<file path="config.mk">
export PLATFORM = ihp-sg13g2
export DESIGN_NAME = nibble_serial_reducer_flat
export DESIGN_NICKNAME = d
export VERILOG_FILES = /design/src/rtl/nibble_serial_reducer_if.sv /design/src/rtl/nibble_serial_reducer.sv /design/src/flat_wrapper.sv
export SDC_FILE = /design/constraint.sdc
export NUM_CORES = 1
export LEC_CHECK = 0
export ABC_AREA = 1
export BUFFER_PORTS_ARGS = -buffer_cell sg13g2_buf_2
export CAP_MARGIN = 0
export CORE_MARGIN = 20
export CORE_UTILIZATION = 55
export DETAILED_ROUTE_END_ITERATION = 8
export PLACE_DENSITY = 0.79
export SLEW_MARGIN = 0
export SYNTH_ARGS = -nofsm -noshare
export SYNTH_HDL_FRONTEND = slang
export SYNTH_SLANG_ARGS = --single-unit
</file>
<file path="constraint.sdc">
create_clock -name clk -period 3 [get_ports clk]
set_clock_uncertainty 0.1 [all_clocks]
set_input_delay 0.6 -clock clk [delete_from_list [all_inputs] [get_ports clk]]
set_output_delay 0.6 -clock clk [all_outputs]
set_load 0.03 [all_outputs]
</file>
<file path="src/rtl/nibble_serial_reducer_if.sv">
// Valid/ready operand stream in, reduced result out.
interface nibble_serial_reducer_if #(
  parameter int WIDTH   = 16,
  parameter int COUNT_W = 8
);
  logic               in_valid;
  logic               in_ready;
  logic [WIDTH-1:0]   in_data;
  logic               in_last;
  logic               out_valid;
  logic               out_ready;
  logic [WIDTH-1:0]   out_sum;
  logic               out_overflow;
  logic [COUNT_W-1:0] out_count;

  // Producer/consumer side
  modport master (
    output in_valid, in_data, in_last, out_ready,
    input  in_ready, out_valid, out_sum, out_overflow, out_count
  );

  // Reducer side
  modport slave (
    input  in_valid, in_data, in_last, out_ready,
    output in_ready, out_valid, out_sum, out_overflow, out_count
  );
endinterface

</file>
<file path="src/rtl/nibble_serial_reducer.sv">
// Serial reducer: sums an operand stream one nibble per cycle through a
// 4-bit carry-lookahead slice, carrying between nibbles in a register.

// 4-bit carry-lookahead adder slice.
module nibble_serial_reducer_cla4 (
  input  logic [3:0] a,
  input  logic [3:0] b,
  input  logic       ci,
  output logic [3:0] s,
  output logic       co
);
  logic [3:0] g, p, c;

  assign g = a & b;
  assign p = a ^ b;

  // Lookahead carries from generate/propagate terms
  always_comb begin
    c[0] = ci;
    c[1] = g[0] | (p[0] & ci);
    c[2] = g[1] | (p[1] & g[0]) | (p[1] & p[0] & ci);
    c[3] = g[2] | (p[2] & g[1]) | (p[2] & p[1] & g[0]) | (p[2] & p[1] & p[0] & ci);
    co   = g[3] | (p[3] & g[2]) | (p[3] & p[2] & g[1]) | (p[3] & p[2] & p[1] & g[0])
         | (p[3] & p[2] & p[1] & p[0] & ci);
    s    = p ^ c;
  end
endmodule

module nibble_serial_reducer #(
  parameter int WIDTH   = 16,
  parameter int COUNT_W = 8
) (
  input logic                    clk,
  input logic                    rst,
  nibble_serial_reducer_if.slave bus
);
  localparam int NNIB  = WIDTH / 4;
  localparam int IDX_W = (NNIB > 1) ? $clog2(NNIB) : 1;
  localparam logic [IDX_W-1:0] LAST_IDX = IDX_W'(NNIB - 1);

  typedef enum logic [1:0] {IDLE, ADD, DONE} state_t;

  state_t                 state, state_nxt;
  logic [NNIB-1:0][3:0]   acc;
  logic [NNIB-1:0][3:0]   op;
  logic                   last;
  logic                   carry;
  logic [IDX_W-1:0]       idx;
  logic                   ovf;
  logic [COUNT_W-1:0]     cnt;
  logic [3:0]             nib_sum;
  logic                   nib_co;
  logic                   last_nib;

  assign last_nib = (idx == LAST_IDX);

  nibble_serial_reducer_cla4 u_cla (
    .a  (acc[idx]),
    .b  (op[idx]),
    .ci (carry),
    .s  (nib_sum),
    .co (nib_co)
  );

  assign bus.out_sum      = acc;
  assign bus.out_overflow = ovf;
  assign bus.out_count    = cnt;

  // State register
  always_ff @(posedge clk) begin
    if (rst) state <= IDLE;
    else     state <= state_nxt;
  end

  // Next state and handshake outputs
  always_comb begin
    state_nxt     = state;
    bus.in_ready  = 1'b0;
    bus.out_valid = 1'b0;
    case (state)
      IDLE: begin
        bus.in_ready = 1'b1;
        if (bus.in_valid) state_nxt = ADD;
      end
      ADD: begin
        if (last_nib) state_nxt = last ? DONE : IDLE;
      end
      DONE: begin
        bus.out_valid = 1'b1;
        if (bus.out_ready) state_nxt = IDLE;
      end
      default: state_nxt = IDLE;
    endcase
  end

  // Datapath: operand latch, nibble-serial accumulate, sticky overflow, count
  always_ff @(posedge clk) begin
    if (rst) begin
      acc   <= '0;
      op    <= '0;
      last  <= 1'b0;
      carry <= 1'b0;
      idx   <= '0;
      ovf   <= 1'b0;
      cnt   <= '0;
    end else begin
      case (state)
        IDLE: if (bus.in_valid) begin
          op    <= bus.in_data;
          last  <= bus.in_last;
          idx   <= '0;
          carry <= 1'b0;
          if (cnt != '1) cnt <= cnt + 1'b1;
        end
        ADD: begin
          acc[idx] <= nib_sum;
          if (last_nib) begin
            // Carry out of the top nibble is the operand overflow
            ovf   <= ovf | nib_co;
            carry <= 1'b0;
            idx   <= '0;
          end else begin
            carry <= nib_co;
            idx   <= idx + 1'b1;
          end
        end
        DONE: if (bus.out_ready) begin
          acc <= '0;
          ovf <= 1'b0;
          cnt <= '0;
        end
        default: ;
      endcase
    end
  end
endmodule

</file>
<file path="src/flat_wrapper.sv">
// flat-port wrapper written by rule: the top's interface ports become plain ports
module nibble_serial_reducer_flat 
#(
  parameter int WIDTH   = 16,
  parameter int COUNT_W = 8
)
  (clk, rst, bus_in_valid, bus_in_data, bus_in_last, bus_out_ready, bus_in_ready, bus_out_valid, bus_out_sum, bus_out_overflow, bus_out_count);
  nibble_serial_reducer_if #(.WIDTH(WIDTH), .COUNT_W(COUNT_W)) bus_i ();
  input logic clk;
  input logic rst;
  input wire logic [$bits(bus_i.in_valid)-1:0] bus_in_valid;
  input wire logic [$bits(bus_i.in_data)-1:0] bus_in_data;
  input wire logic [$bits(bus_i.in_last)-1:0] bus_in_last;
  input wire logic [$bits(bus_i.out_ready)-1:0] bus_out_ready;
  output wire logic [$bits(bus_i.in_ready)-1:0] bus_in_ready;
  output wire logic [$bits(bus_i.out_valid)-1:0] bus_out_valid;
  output wire logic [$bits(bus_i.out_sum)-1:0] bus_out_sum;
  output wire logic [$bits(bus_i.out_overflow)-1:0] bus_out_overflow;
  output wire logic [$bits(bus_i.out_count)-1:0] bus_out_count;
  assign bus_i.in_valid = bus_in_valid;
  assign bus_i.in_data = bus_in_data;
  assign bus_i.in_last = bus_in_last;
  assign bus_i.out_ready = bus_out_ready;
  assign bus_in_ready = bus_i.in_ready;
  assign bus_out_valid = bus_i.out_valid;
  assign bus_out_sum = bus_i.out_sum;
  assign bus_out_overflow = bus_i.out_overflow;
  assign bus_out_count = bus_i.out_count;
  nibble_serial_reducer #(.WIDTH(WIDTH), .COUNT_W(COUNT_W)) u_core (.clk(clk), .rst(rst), .bus(bus_i));
endmodule
</file>
==> results of run 1 <==
-- area by class of cell --
class                           count  area (um2)
Fill cell                         410        2430
Sequential cell                    47        2300
Multi-Input combinational cell    209        1830
Timing Repair Buffer               60         521
Tie cell                           47         341
Inverter                           44         245
Clock buffer                        9         131
Clock inverter                      1        5.44
-- state kept, by name (all words and copies together) (netlist names) --
register and count:
u_core.bus.out_count 8, u_core.state 2, u_core.carry 1, u_core.bus.out_overflow 1
u_core.bus.out_sum 16, u_core.idx 2, u_core.last 1, u_core.op 16
-- cells in the final DEF, fill, tap and decap left out --
cell type / instances
inv_2: 3
nor3_1: 7
dfrbpq_1: 47
buf_2: 47
tiehi: 47
nor2_1: 21
xnor2_1: 2
inv_1: 42
buf_1: 13
a21oi_1: 52
nand2b_1: 3
nand2_1: 63
nor2b_1: 2
nand2_2: 7
buf_4: 9
nor2b_2: 1
a22oi_1: 8
o21ai_1: 22
nor2_2: 3
nand3_1: 11
xor2_1: 4
a21oi_2: 2
a221oi_1: 1
-- critical path, stage by stage (launching register included) --
cell	delay, ns
dfrbpq_1	0.22
buf_1	0.15
nor2_2	0.14
buf_1	0.16
nand2_1	0.07
o21ai_1	0.08
nor2_1	0.09
xnor2_1	0.13
o21ai_1	0.20
nand2_2	0.10
nand2_2	0.04
nand2_2	0.09
nand2_2	0.07
nand2_2	0.05
a21oi_2	0.07
-- per-stage QoR --
stage | total power [mW] | hold slack, ns | setup slack (ns) | instance area [um2] | util, %
floorplan | 0.983 | 0.166 | 1.50 | 4820 | -
global placement | 1.01 | 0.176 | 1.25 | 5240 | 67.1
detailed placement | 1.02 | 0.181 | 1.15 | 5240 | 67.1
CTS | 1.25 | 0.194 | 1.13 | 5370 | 68.9
global route | 1.29 | 0.211 | 0.973 | 5370 | 68.9
finish | 1.24 | 0.189 | 1.12 | 5370 | 68.9
-- power groups by stage --
| stage | Clock [mW] | Combinational (mW) | Sequential, mW |
|---|---|---|---|
| 6_report | 0.235 | 0.117 | 0.891 |
| 5_1_grt | 0.268 | 0.131 | 0.892 |
| 4_1_cts | 0.246 | 0.116 | 0.891 |
| 3_5_place_dp | 0 | 0.116 | 0.902 |
| 3_3_place_gp | 0 | 0.113 | 0.901 |
| 2_1_floorplan | 0 | 0.0790 | 0.904 |
-- synthesized netlist by cell type (all sizes together) --
cell and count:
nand2 70, a21oi 54, dfrbpq 47, inv 44
nor2 24, o21ai 22, nand3 11, buf 10
a22oi 8, nor3 7, xor2 4, nand2b 3
nor2b 3, xnor2 2, a221oi 1, tiehi 1
-- cells by family after synthesis --
logic type | count (synthesis)
DFF | 47
AOI/OAI and AO/OA | 85
other | 1
xor gates and xnor gates | 6
buffers and inverters | 54
and+or+nand+nor | 118
-- worst paths after layout --
kind	slack, ns	to	start
worst max-delay path	1.12	u_core.carry	u_core.idx[0]
worst max register to register	1.12	u_core.carry	u_core.idx[0]
worst min-delay path	0.19	u_core.op[12]	u_core.op[12]
worst min register to register	0.19	u_core.op[12]	u_core.op[12]
-- metal layers --
layer   GRT usage, %  vias to the layer above  part of all wire [%]
Metal5             0                        -                     0
Metal4             0                        0                   3.8
Metal3          10.7                       42                    44
Metal2          17.8                      946                    53
Metal1             -                     1213                     -
==> impl_metrics.csv, run 1 <==
group,metric,value,unit
power,p_clk_share,18.9,%
run_status,outcome,"finished, final reports clean",
floorplan,rows,23,
setup_path,worstSetupPathType,"flop to flop",
floorplan,fp.dieArea,17000,um2
global_route,grt_max_degree,9,
place,gp_congestion,0.494,
floorplan,initial_utilization,57.5,%
global_route,grt_pass1_wl,13.2,mm
sta,finalCritPeriodShare,62.8,%
floorplan,ios,48,
routing,vias_per_cell,5.28,
routing,first_iter_violations,107,
cells_and_area,flow.area_growth_from_synthesis,19.7,%
routing,first_pass_iters,4,
synthesis,synth_top_area_share,51.3,%
routing,metal3WireLength,3.48,mm
clock_network,cts.path.max_buffers,2,
job,cap_violations,0,
sta,fmax,0.531,GHz
routing,wl_metal2,4.20,mm
setup_path,cp.required,3.00,ns
synthesis,yosys.area_share.simple,20.9,%
clock_network,postCtsSetupBuffers,0,
floorplan,die_h,130,um
global_route,grt_pass1_vias,2212,
sta,hold_violations,0,
setup_path,worst-path-max-fanout,7,
synthesis,synth-seq-cells,47,
floorplan,nWellTaps,0,
routing,vias,2201,
routing,ant_nets,0,
setup_path,reg2regPathDepth,14,
synthesis,avgSynthCellArea,14.4,um2
clock_network,cts_buffers,9,
sta,layout_min_cycle_time,1.88,ns
power,powerDensity,231,nW/um2
clock_network,hold_buffers,0,
global_route,grtUsageTotal,6.90,%
clock_network,htree_levels,3,
synthesis,synth_comb_area_leader,"simple AND/OR/NAND/NOR gates",
sta,report.final.slew_viol_count,0,
routing,metal4_length,306,um
setup_path,start_kind,"flop",
power,power.switching,0.212,mW
synthesis,synth_area_leaders,"dfrbpq_1 (51%), a21oi_1 (11%), nand2_1 (10%)",
sta,max_slew.worst_pin.slew,0.267,ns
clock_network,clk_latency,0.23,ns
synthesis,syn_area,4490,um2
synthesis,syn_inst,311,
sta,rsz0062_at_grt,"no",
place,hpwl,6.66,mm
power,power.share.switching,17.1,%
synthesis,synthMuxAreaShare,0,%
sta,fin_tns_setup,0,ns
clock_network,ctsRootBufferMaster,"buf_4",
cells_and_area,drive_gt1_share,17.3,%
synthesis,ys_warn_count,1,
clock_network,clkTransAtPathRegs,0.04,ns
cells_and_area,nNetsFinal,439,
global_route,antenna_found_initial,0,
floorplan,die_w,130,um
clock_network,cts_tree,"done",
synthesis,ys_seq_area_share,51.3,%
power,internal_power,1.03,mW
hold_path,min_path_cells,2,
synthesis,synth_top_area_cell,"dfrbpq_1",
synthesis,synth_compound_area_share,17.9,%
hold_path,hp-class,"flop to flop",
global_route,grt_overflow,0,
floorplan,coreArea,7800,um2
clock_network,cts_sinks,47,
cells_and_area,antenna_cells,0,
routing,drt_wl_total,7.99,mm
routing,drcViolationCount,0,
sta,drv_fanout,0,
synthesis,synthXorXnorAreaFrac,1.94,%
synthesis,synth_cell_types,22,
place,placed_cells,407,
cells_and_area,fin_cells,417,
sta,setup_viol,0,
power,p_comb_share,9.4,%
power,power_frac_seq,71.7,%
setup_path,worstSetupEndpointType,"flop",
place,numPortBuffers,47,
routing,wl_per_cell,19.2,um
power,vdd_drop_max,4.32,mV
setup_path,worst_ep_arrival_time,1.89,ns
clock_network,post_cts_resized,0,
power,p_leak,172,nW
sta,slew_headroom,89.4,%
Note: power is estimated with default switching activity, not from simulation.
==> inputs of run 2 (changes only) <==
- clock period: 3 -> 1.85 ns (I/O delays scaled with it)
==> run 2 against run 1 <==
  * Critical path type unchanged
  * Sequential cell count unchanged
  * Clock power up 65%
  * Utilization grew 0.19 points
  * Largest cell class unchanged
  * Total power grew 63%
  * Largest power group unchanged
  * Global-route usage shrank 0.25 points
  * Clock-buffer cell count did not move
  * Non-clock buffer count up 2
==> impl_metrics.csv, run 2 (same netlist as run 1, synthesis figures left out) <==
group,metric,value,unit
routing,vias_per_cell,5.22,
setup_path,start_kind,"flop",
clock_network,ctsRootBufferMaster,"buf_4",
sta,drv_fanout,0,
clock_network,post_cts_resized,0,
floorplan,rows,23,
clock_network,postCtsSetupBuffers,0,
cells_and_area,final_cell_mix,"nand2_1 (63), a21oi_1 (52), buf_2 (47), dfrbpq_1 (47), tiehi (47)",
global_route,grt_max_degree,9,
setup_path,reg2regPathDepth,14,
cells_and_area,postLayoutCoreUtil,69.1,%
sta,rsz0062_at_grt,"no",
place,placed_cells,409,
place,place_area,5250,um2
run_status,outcome,"finished, final reports clean",
setup_path,worst-path-max-fanout,8,
sta,report.final.slew_viol_count,0,
setup_path,crit_chain,"inv_2 -> nor2_2 -> nand2_1 -> nand2_1 -> nor2_1 -> nor2_1 -> a21oi_1 -> o21ai_1 -> nand2_2 -> nand2_2 -> nand2_2 -> nand2_2 -> nand2_2 -> a21oi_2",
routing,first_iter_violations,78,
cells_and_area,design_area,5390,um2
global_route,grt_overflow,0,
power,power_frac_seq,71.5,%
power,powerDensity,375,nW/um2
clock_network,cts_sinks,47,
floorplan,ios,48,
setup_path,cp_common_cell,"nand2_2",
place,numPortBuffers,47,
place,hpwl,6.52,mm
power,p_clk_share,19.2,%
sta,layout_min_cycle_time,1.62,ns
setup_path,worst_ep_arrival_time,1.62,ns
sta,holdWs,0.190,ns
clock_network,clkTransAtPathRegs,0.04,ns
power,power.switching,0.351,mW
sta,hold_violations,0,
setup_path,cp-endpoint,"u_core.bus.out_overflow",
power,power.share.switching,17.4,%
hold_path,hp-class,"flop to flop",
global_route,grt_pass1_wl,12.9,mm
clock_network,cts.path.max_buffers,2,
power,vdd_drop_max,3.71,mV
routing,wl_per_cell,19.1,um
floorplan,die_w,130,um
routing,ant_nets,0,
cells_and_area,drive_gt1_share,17.2,%
setup_path,startpoint,"u_core.idx[1]",
cells_and_area,fin_cells,419,
routing,drt_wl_total,8.00,mm
sta,setup_viol,0,
setup_path,cp_slowest_cell,"dfrbpq_1",
cells_and_area,seqCellArea,2300,um2
setup_path,cp.required,1.85,ns
setup_path,worstSetupEndpointType,"flop",
floorplan,die_h,130,um
global_route,grtUsageTotal,6.64,%
clock_network,htree_levels,3,
floorplan,initial_utilization,57.5,%
setup_path,r2r_slack,0.23,ns
power,p_leak,168,nW
routing,drcViolationCount,0,
setup_path,worstSetupPathType,"flop to flop",
sta,fmax,0.619,GHz
sta,fin_tns_setup,0,ns
sta,slew_headroom,87.7,%
power,internal_power,1.67,mW
job,cap_violations,0,
clock_network,cts_buffers,9,
routing,vias,2189,
setup_path,reg2reg_to,"u_core.bus.out_overflow",
power,p_comb_share,9.3,%
cells_and_area,multiInputGateArea,1830,um2
cells_and_area,nNetsFinal,441,
floorplan,fp.dieArea,17000,um2
global_route,grt_pass1_vias,2129,
cells_and_area,flow.area_growth_from_synthesis,20.0,%
cells_and_area,final_common_cell,"nand2_1",
routing,first_pass_iters,4,
floorplan,nWellTaps,0,
sta,max_slew.worst_pin.slew,0.309,ns
place,gp_congestion,0.499,
floorplan,coreArea,7800,um2
cells_and_area,n_fill_cell,421,
clock_network,clk_latency,0.23,ns
setup_path,slowest_delay,0.28,ns
clock_network,cts_tree,"done",
setup_path,regToRegStartpoint,"u_core.idx[1]",
clock_network,hold_buffers,0,
global_route,antenna_found_initial,0,
cells_and_area,antenna_cells,0,
sta,finalCritPeriodShare,87.3,%
==> run 2: layout make-up <==
type	instances	area share, %
sequential	47	42.7
timing repair buffer	62	9.93
multi-input combinational	209	33.9
clock inverter	1	0.101
inverter	44	4.55
clock buffer	9	2.42
tie	47	6.33
==> run 2: worst min-delay path by stage <==
stage                        startpoint         endpoint  slack (ns)  cells after the start
after global routing                rst  u_core.state[0]        0.20                      2
after floorplan            u_core.op[8]     u_core.op[8]        0.17                      2
after CTS                 u_core.op[10]    u_core.op[10]        0.19                      2
final                      u_core.op[8]     u_core.op[8]        0.19                      2
after global placement      u_core.last      u_core.last        0.18                      2
after detailed placement  u_core.op[10]    u_core.op[10]        0.18                      2
==> run 2: power groups by stage <==
stage	combinational (mW)	clock [mW]	sequential [mW]
floorplan	0.128	0	1.47
global placement	0.183	0	1.46
detailed placement	0.186	0	1.46
CTS	0.187	0.399	1.45
global route	0.212	0.432	1.45
finish	0.188	0.388	1.45
==> run 2: per-stage QoR <==
stage | power, mW | setup WS [ns]
after floorplan | 1.59 | 0.352
after global placement | 1.65 | 0.301
after detailed placement | 1.65 | 0.278
after CTS | 2.03 | 0.249
after global routing | 2.09 | 0.0928
final | 2.02 | 0.235
==> run 2: critical path: cells and delay by family (launching register included) <==
| kind | cells | cell delay, ns |
|---|---|---|
| AND/OR/NAND/NOR | 10 | 0.73 |
| buffers and inverters | 1 | 0.09 |
| flip-flops | 1 | 0.28 |
| AO/OA/AOI/OAI | 3 | 0.30 |
==> run 2: metal layers <==
metal / routed length [um] / GRT usage (%) / vias to the layer above
Metal5: 0 / 0 / -
Metal1: - / - / 1212
Metal4: 375 / 0 / 0
Metal3: 3390 / 10.0 / 57
Metal2: 4230 / 17.6 / 920
==> inputs of run 3 (changes only) <==
- CORE_UTILIZATION: 55 -> 35
- PLACE_DENSITY: 0.79 -> 0.54
==> run 3 against run 2 <==
  * Combinational power hardly changed
  * Sequential cell count stayed put
  * Hold slack hardly changed
  * Register-to-register slack better by 0.03 ns
  * Critical endpoint unchanged
  * Highest routed layer unchanged
==> impl_metrics.csv, run 3 (same netlist as run 1, synthesis figures left out) <==
group,metric,value,unit
sta,report.final.slew_viol_count,0,
setup_path,worstSetupEndpointType,"flop",
power,p_leak,443,nW
clock_network,clk_latency,0.24,ns
clock_network,clkTransAtPathRegs,0.05,ns
power,powerDensity,376,nW/um2
global_route,grt_pass1_wl,13.6,mm
sta,drv_fanout,0,
floorplan,nWellTaps,0,
sta,rsz0062_at_grt,"no",
place,gp_congestion,0.498,
sta,holdWs,0.191,ns
setup_path,cp.required,1.87,ns
setup_path,start_kind,"flop",
place,place_area,5260,um2
clock_network,hold_buffers,0,
setup_path,reg2regPathDepth,14,
run_status,outcome,"finished, final reports clean",
sta,slew_headroom,89.6,%
sta,hold_violations,0,
setup_path,cp_top_family,"simple AND/OR/NAND/NOR gates",
place,numPortBuffers,47,
floorplan,initial_utilization,36.3,%
clock_network,cts_buffers,9,
setup_path,cp_slowest_cell,"dfrbpq_1",
floorplan,die_h,153,um
clock_network,ctsRootBufferMaster,"buf_4",
global_route,grt_pass1_vias,2177,
sta,finalCritPeriodShare,85.7,%
routing,ant_nets,0,
sta,fmax,0.631,GHz
hold_path,min_path_cells,2,
sta,layout_min_cycle_time,1.59,ns
setup_path,cp_common_cell,"nand2_2",
sta,max_slew.worst_pin.slew,0.261,ns
sta,setup_viol,0,
hold_path,hp-class,"flop to flop",
global_route,grt_overflow,0,
routing,drcViolationCount,0,
setup_path,reg2reg_to,"u_core.bus.out_overflow",
cells_and_area,nNetsFinal,442,
clock_network,postCtsSetupBuffers,0,
cells_and_area,flow.area_growth_from_synthesis,20.3,%
cells_and_area,antenna_cells,0,
cells_and_area,final_common_cell,"nand2_1",
setup_path,slowest_delay,0.28,ns
setup_path,crit_buf_inv,1,
routing,first_pass_iters,4,
floorplan,fp.dieArea,23500,um2
global_route,grtUsageTotal,5.17,%
routing,vias_per_cell,5.10,
power,p_total,2.03,mW
setup_path,worst_ep_arrival_time,1.60,ns
setup_path,crit_chain,"inv_2 -> nor2_2 -> nand2_1 -> nand2_1 -> nor2_1 -> nor2_1 -> a21oi_1 -> o21ai_1 -> nand2_2 -> nand2_2 -> nand2_2 -> nand2_2 -> nand2_2 -> a21oi_2",
floorplan,die_w,153,um
cells_and_area,final_cell_mix,"nand2_1 (63), a21oi_1 (52), buf_2 (48), dfrbpq_1 (47), tiehi (47)",
hold_path,hp-start,"u_core.last",
setup_path,r2r_slack,0.26,ns
setup_path,regToRegStartpoint,"u_core.idx[1]",
clock_network,cts_sinks,47,
global_route,grt_max_degree,9,
hold_path,hold_end,"u_core.last",
cells_and_area,drive_gt1_share,17.4,%
global_route,antenna_found_initial,0,
setup_path,worstSetupPathType,"flop to flop",
routing,drt_wl_total,8.62,mm
power,vdd_drop_max,5.21,mV
routing,wl_per_cell,20.5,um
place,hpwl,6.99,mm
job,cap_violations,0,
cells_and_area,design_area,5400,um2
routing,first_iter_violations,90,
clock_network,cts.path.max_buffers,2,
clock_network,htree_levels,3,
clock_network,post_cts_resized,0,
setup_path,worst-path-max-fanout,8,
sta,fin_tns_setup,0,ns
floorplan,coreArea,12400,um2
floorplan,ios,48,
clock_network,cts_tree,"done",
floorplan,rows,29,
routing,vias,2142,
[run 3: cell count changes in the layout (fill, tap and decap cells not counted), sizes merged]
cell | previous run | this run
buf | 71 | 72
[run 3: through the flow]
| stage | util, % | setup WS [ns] | instances |
|---|---|---|---|
| floorplan | - | 0.352 | 357 |
| global placement | 42.6 | 0.270 | 410 |
| detailed placement | 42.6 | 0.264 | 410 |
| CTS | 43.7 | 0.248 | 420 |
| global route | 43.7 | 0.0825 | 420 |
| finish | 43.7 | 0.265 | 420 |
[run 3: layout make-up]
| cell class | instances | area, um2 |
|---|---|---|
| fill | 818 | 6970 |
| sequential | 47 | 2300 |
| multi-input combinational | 209 | 1830 |
| timing repair buffer | 63 | 544 |
| tie | 47 | 341 |
| inverter | 44 | 245 |
| clock buffer | 9 | 131 |
| clock inverter | 1 | 5.44 |
[run 3: how the worst max path moves through the flow]
| stage | slack (ns) | to | from | cells after the start |
|---|---|---|---|---|
| after floorplan | 0.35 | u_core.bus.out_count[2] | u_core.state[1] | 10 |
| after global placement | 0.27 | u_core.bus.out_overflow | u_core.idx[0] | 13 |
| after detailed placement | 0.26 | u_core.bus.out_overflow | u_core.idx[0] | 12 |
| after CTS | 0.25 | u_core.bus.out_overflow | u_core.idx[1] | 13 |
| after global routing | 0.08 | u_core.bus.out_overflow | u_core.idx[0] | 12 |
| final | 0.26 | u_core.bus.out_overflow | u_core.idx[1] | 14 |
[run 3: where the power goes]
part	switching, mW	total [mW]	internal (mW)
logic	0.125	0.189	0.0640
clock network	0.215	0.395	0.180
registers	0.0204	1.45	1.43
[run 3: worst reg2reg max path: stages (launching register included)]
cell and delay, ns:
dfrbpq_1 0.28, inv_2 0.09, nor2_2 0.13, nand2_1 0.07, nand2_1 0.04, nor2_1 0.04
nor2_1 0.07, a21oi_1 0.07, o21ai_1 0.16, nand2_2 0.09, nand2_2 0.04, nand2_2 0.09
nand2_2 0.08, nand2_2 0.07, a21oi_2 0.06
[run 3: routing by layer]
metal / part of all wire (%) / track usage [%] / routed length [um] / up-vias
Metal4: 1.3 / 0 / 116 / 0
Metal1: - / - / - / 1215
Metal5: 0 / 0 / 0 / -
Metal3: 47 / 8.59 / 4050 / 22
Metal2: 52 / 12.5 / 4460 / 905
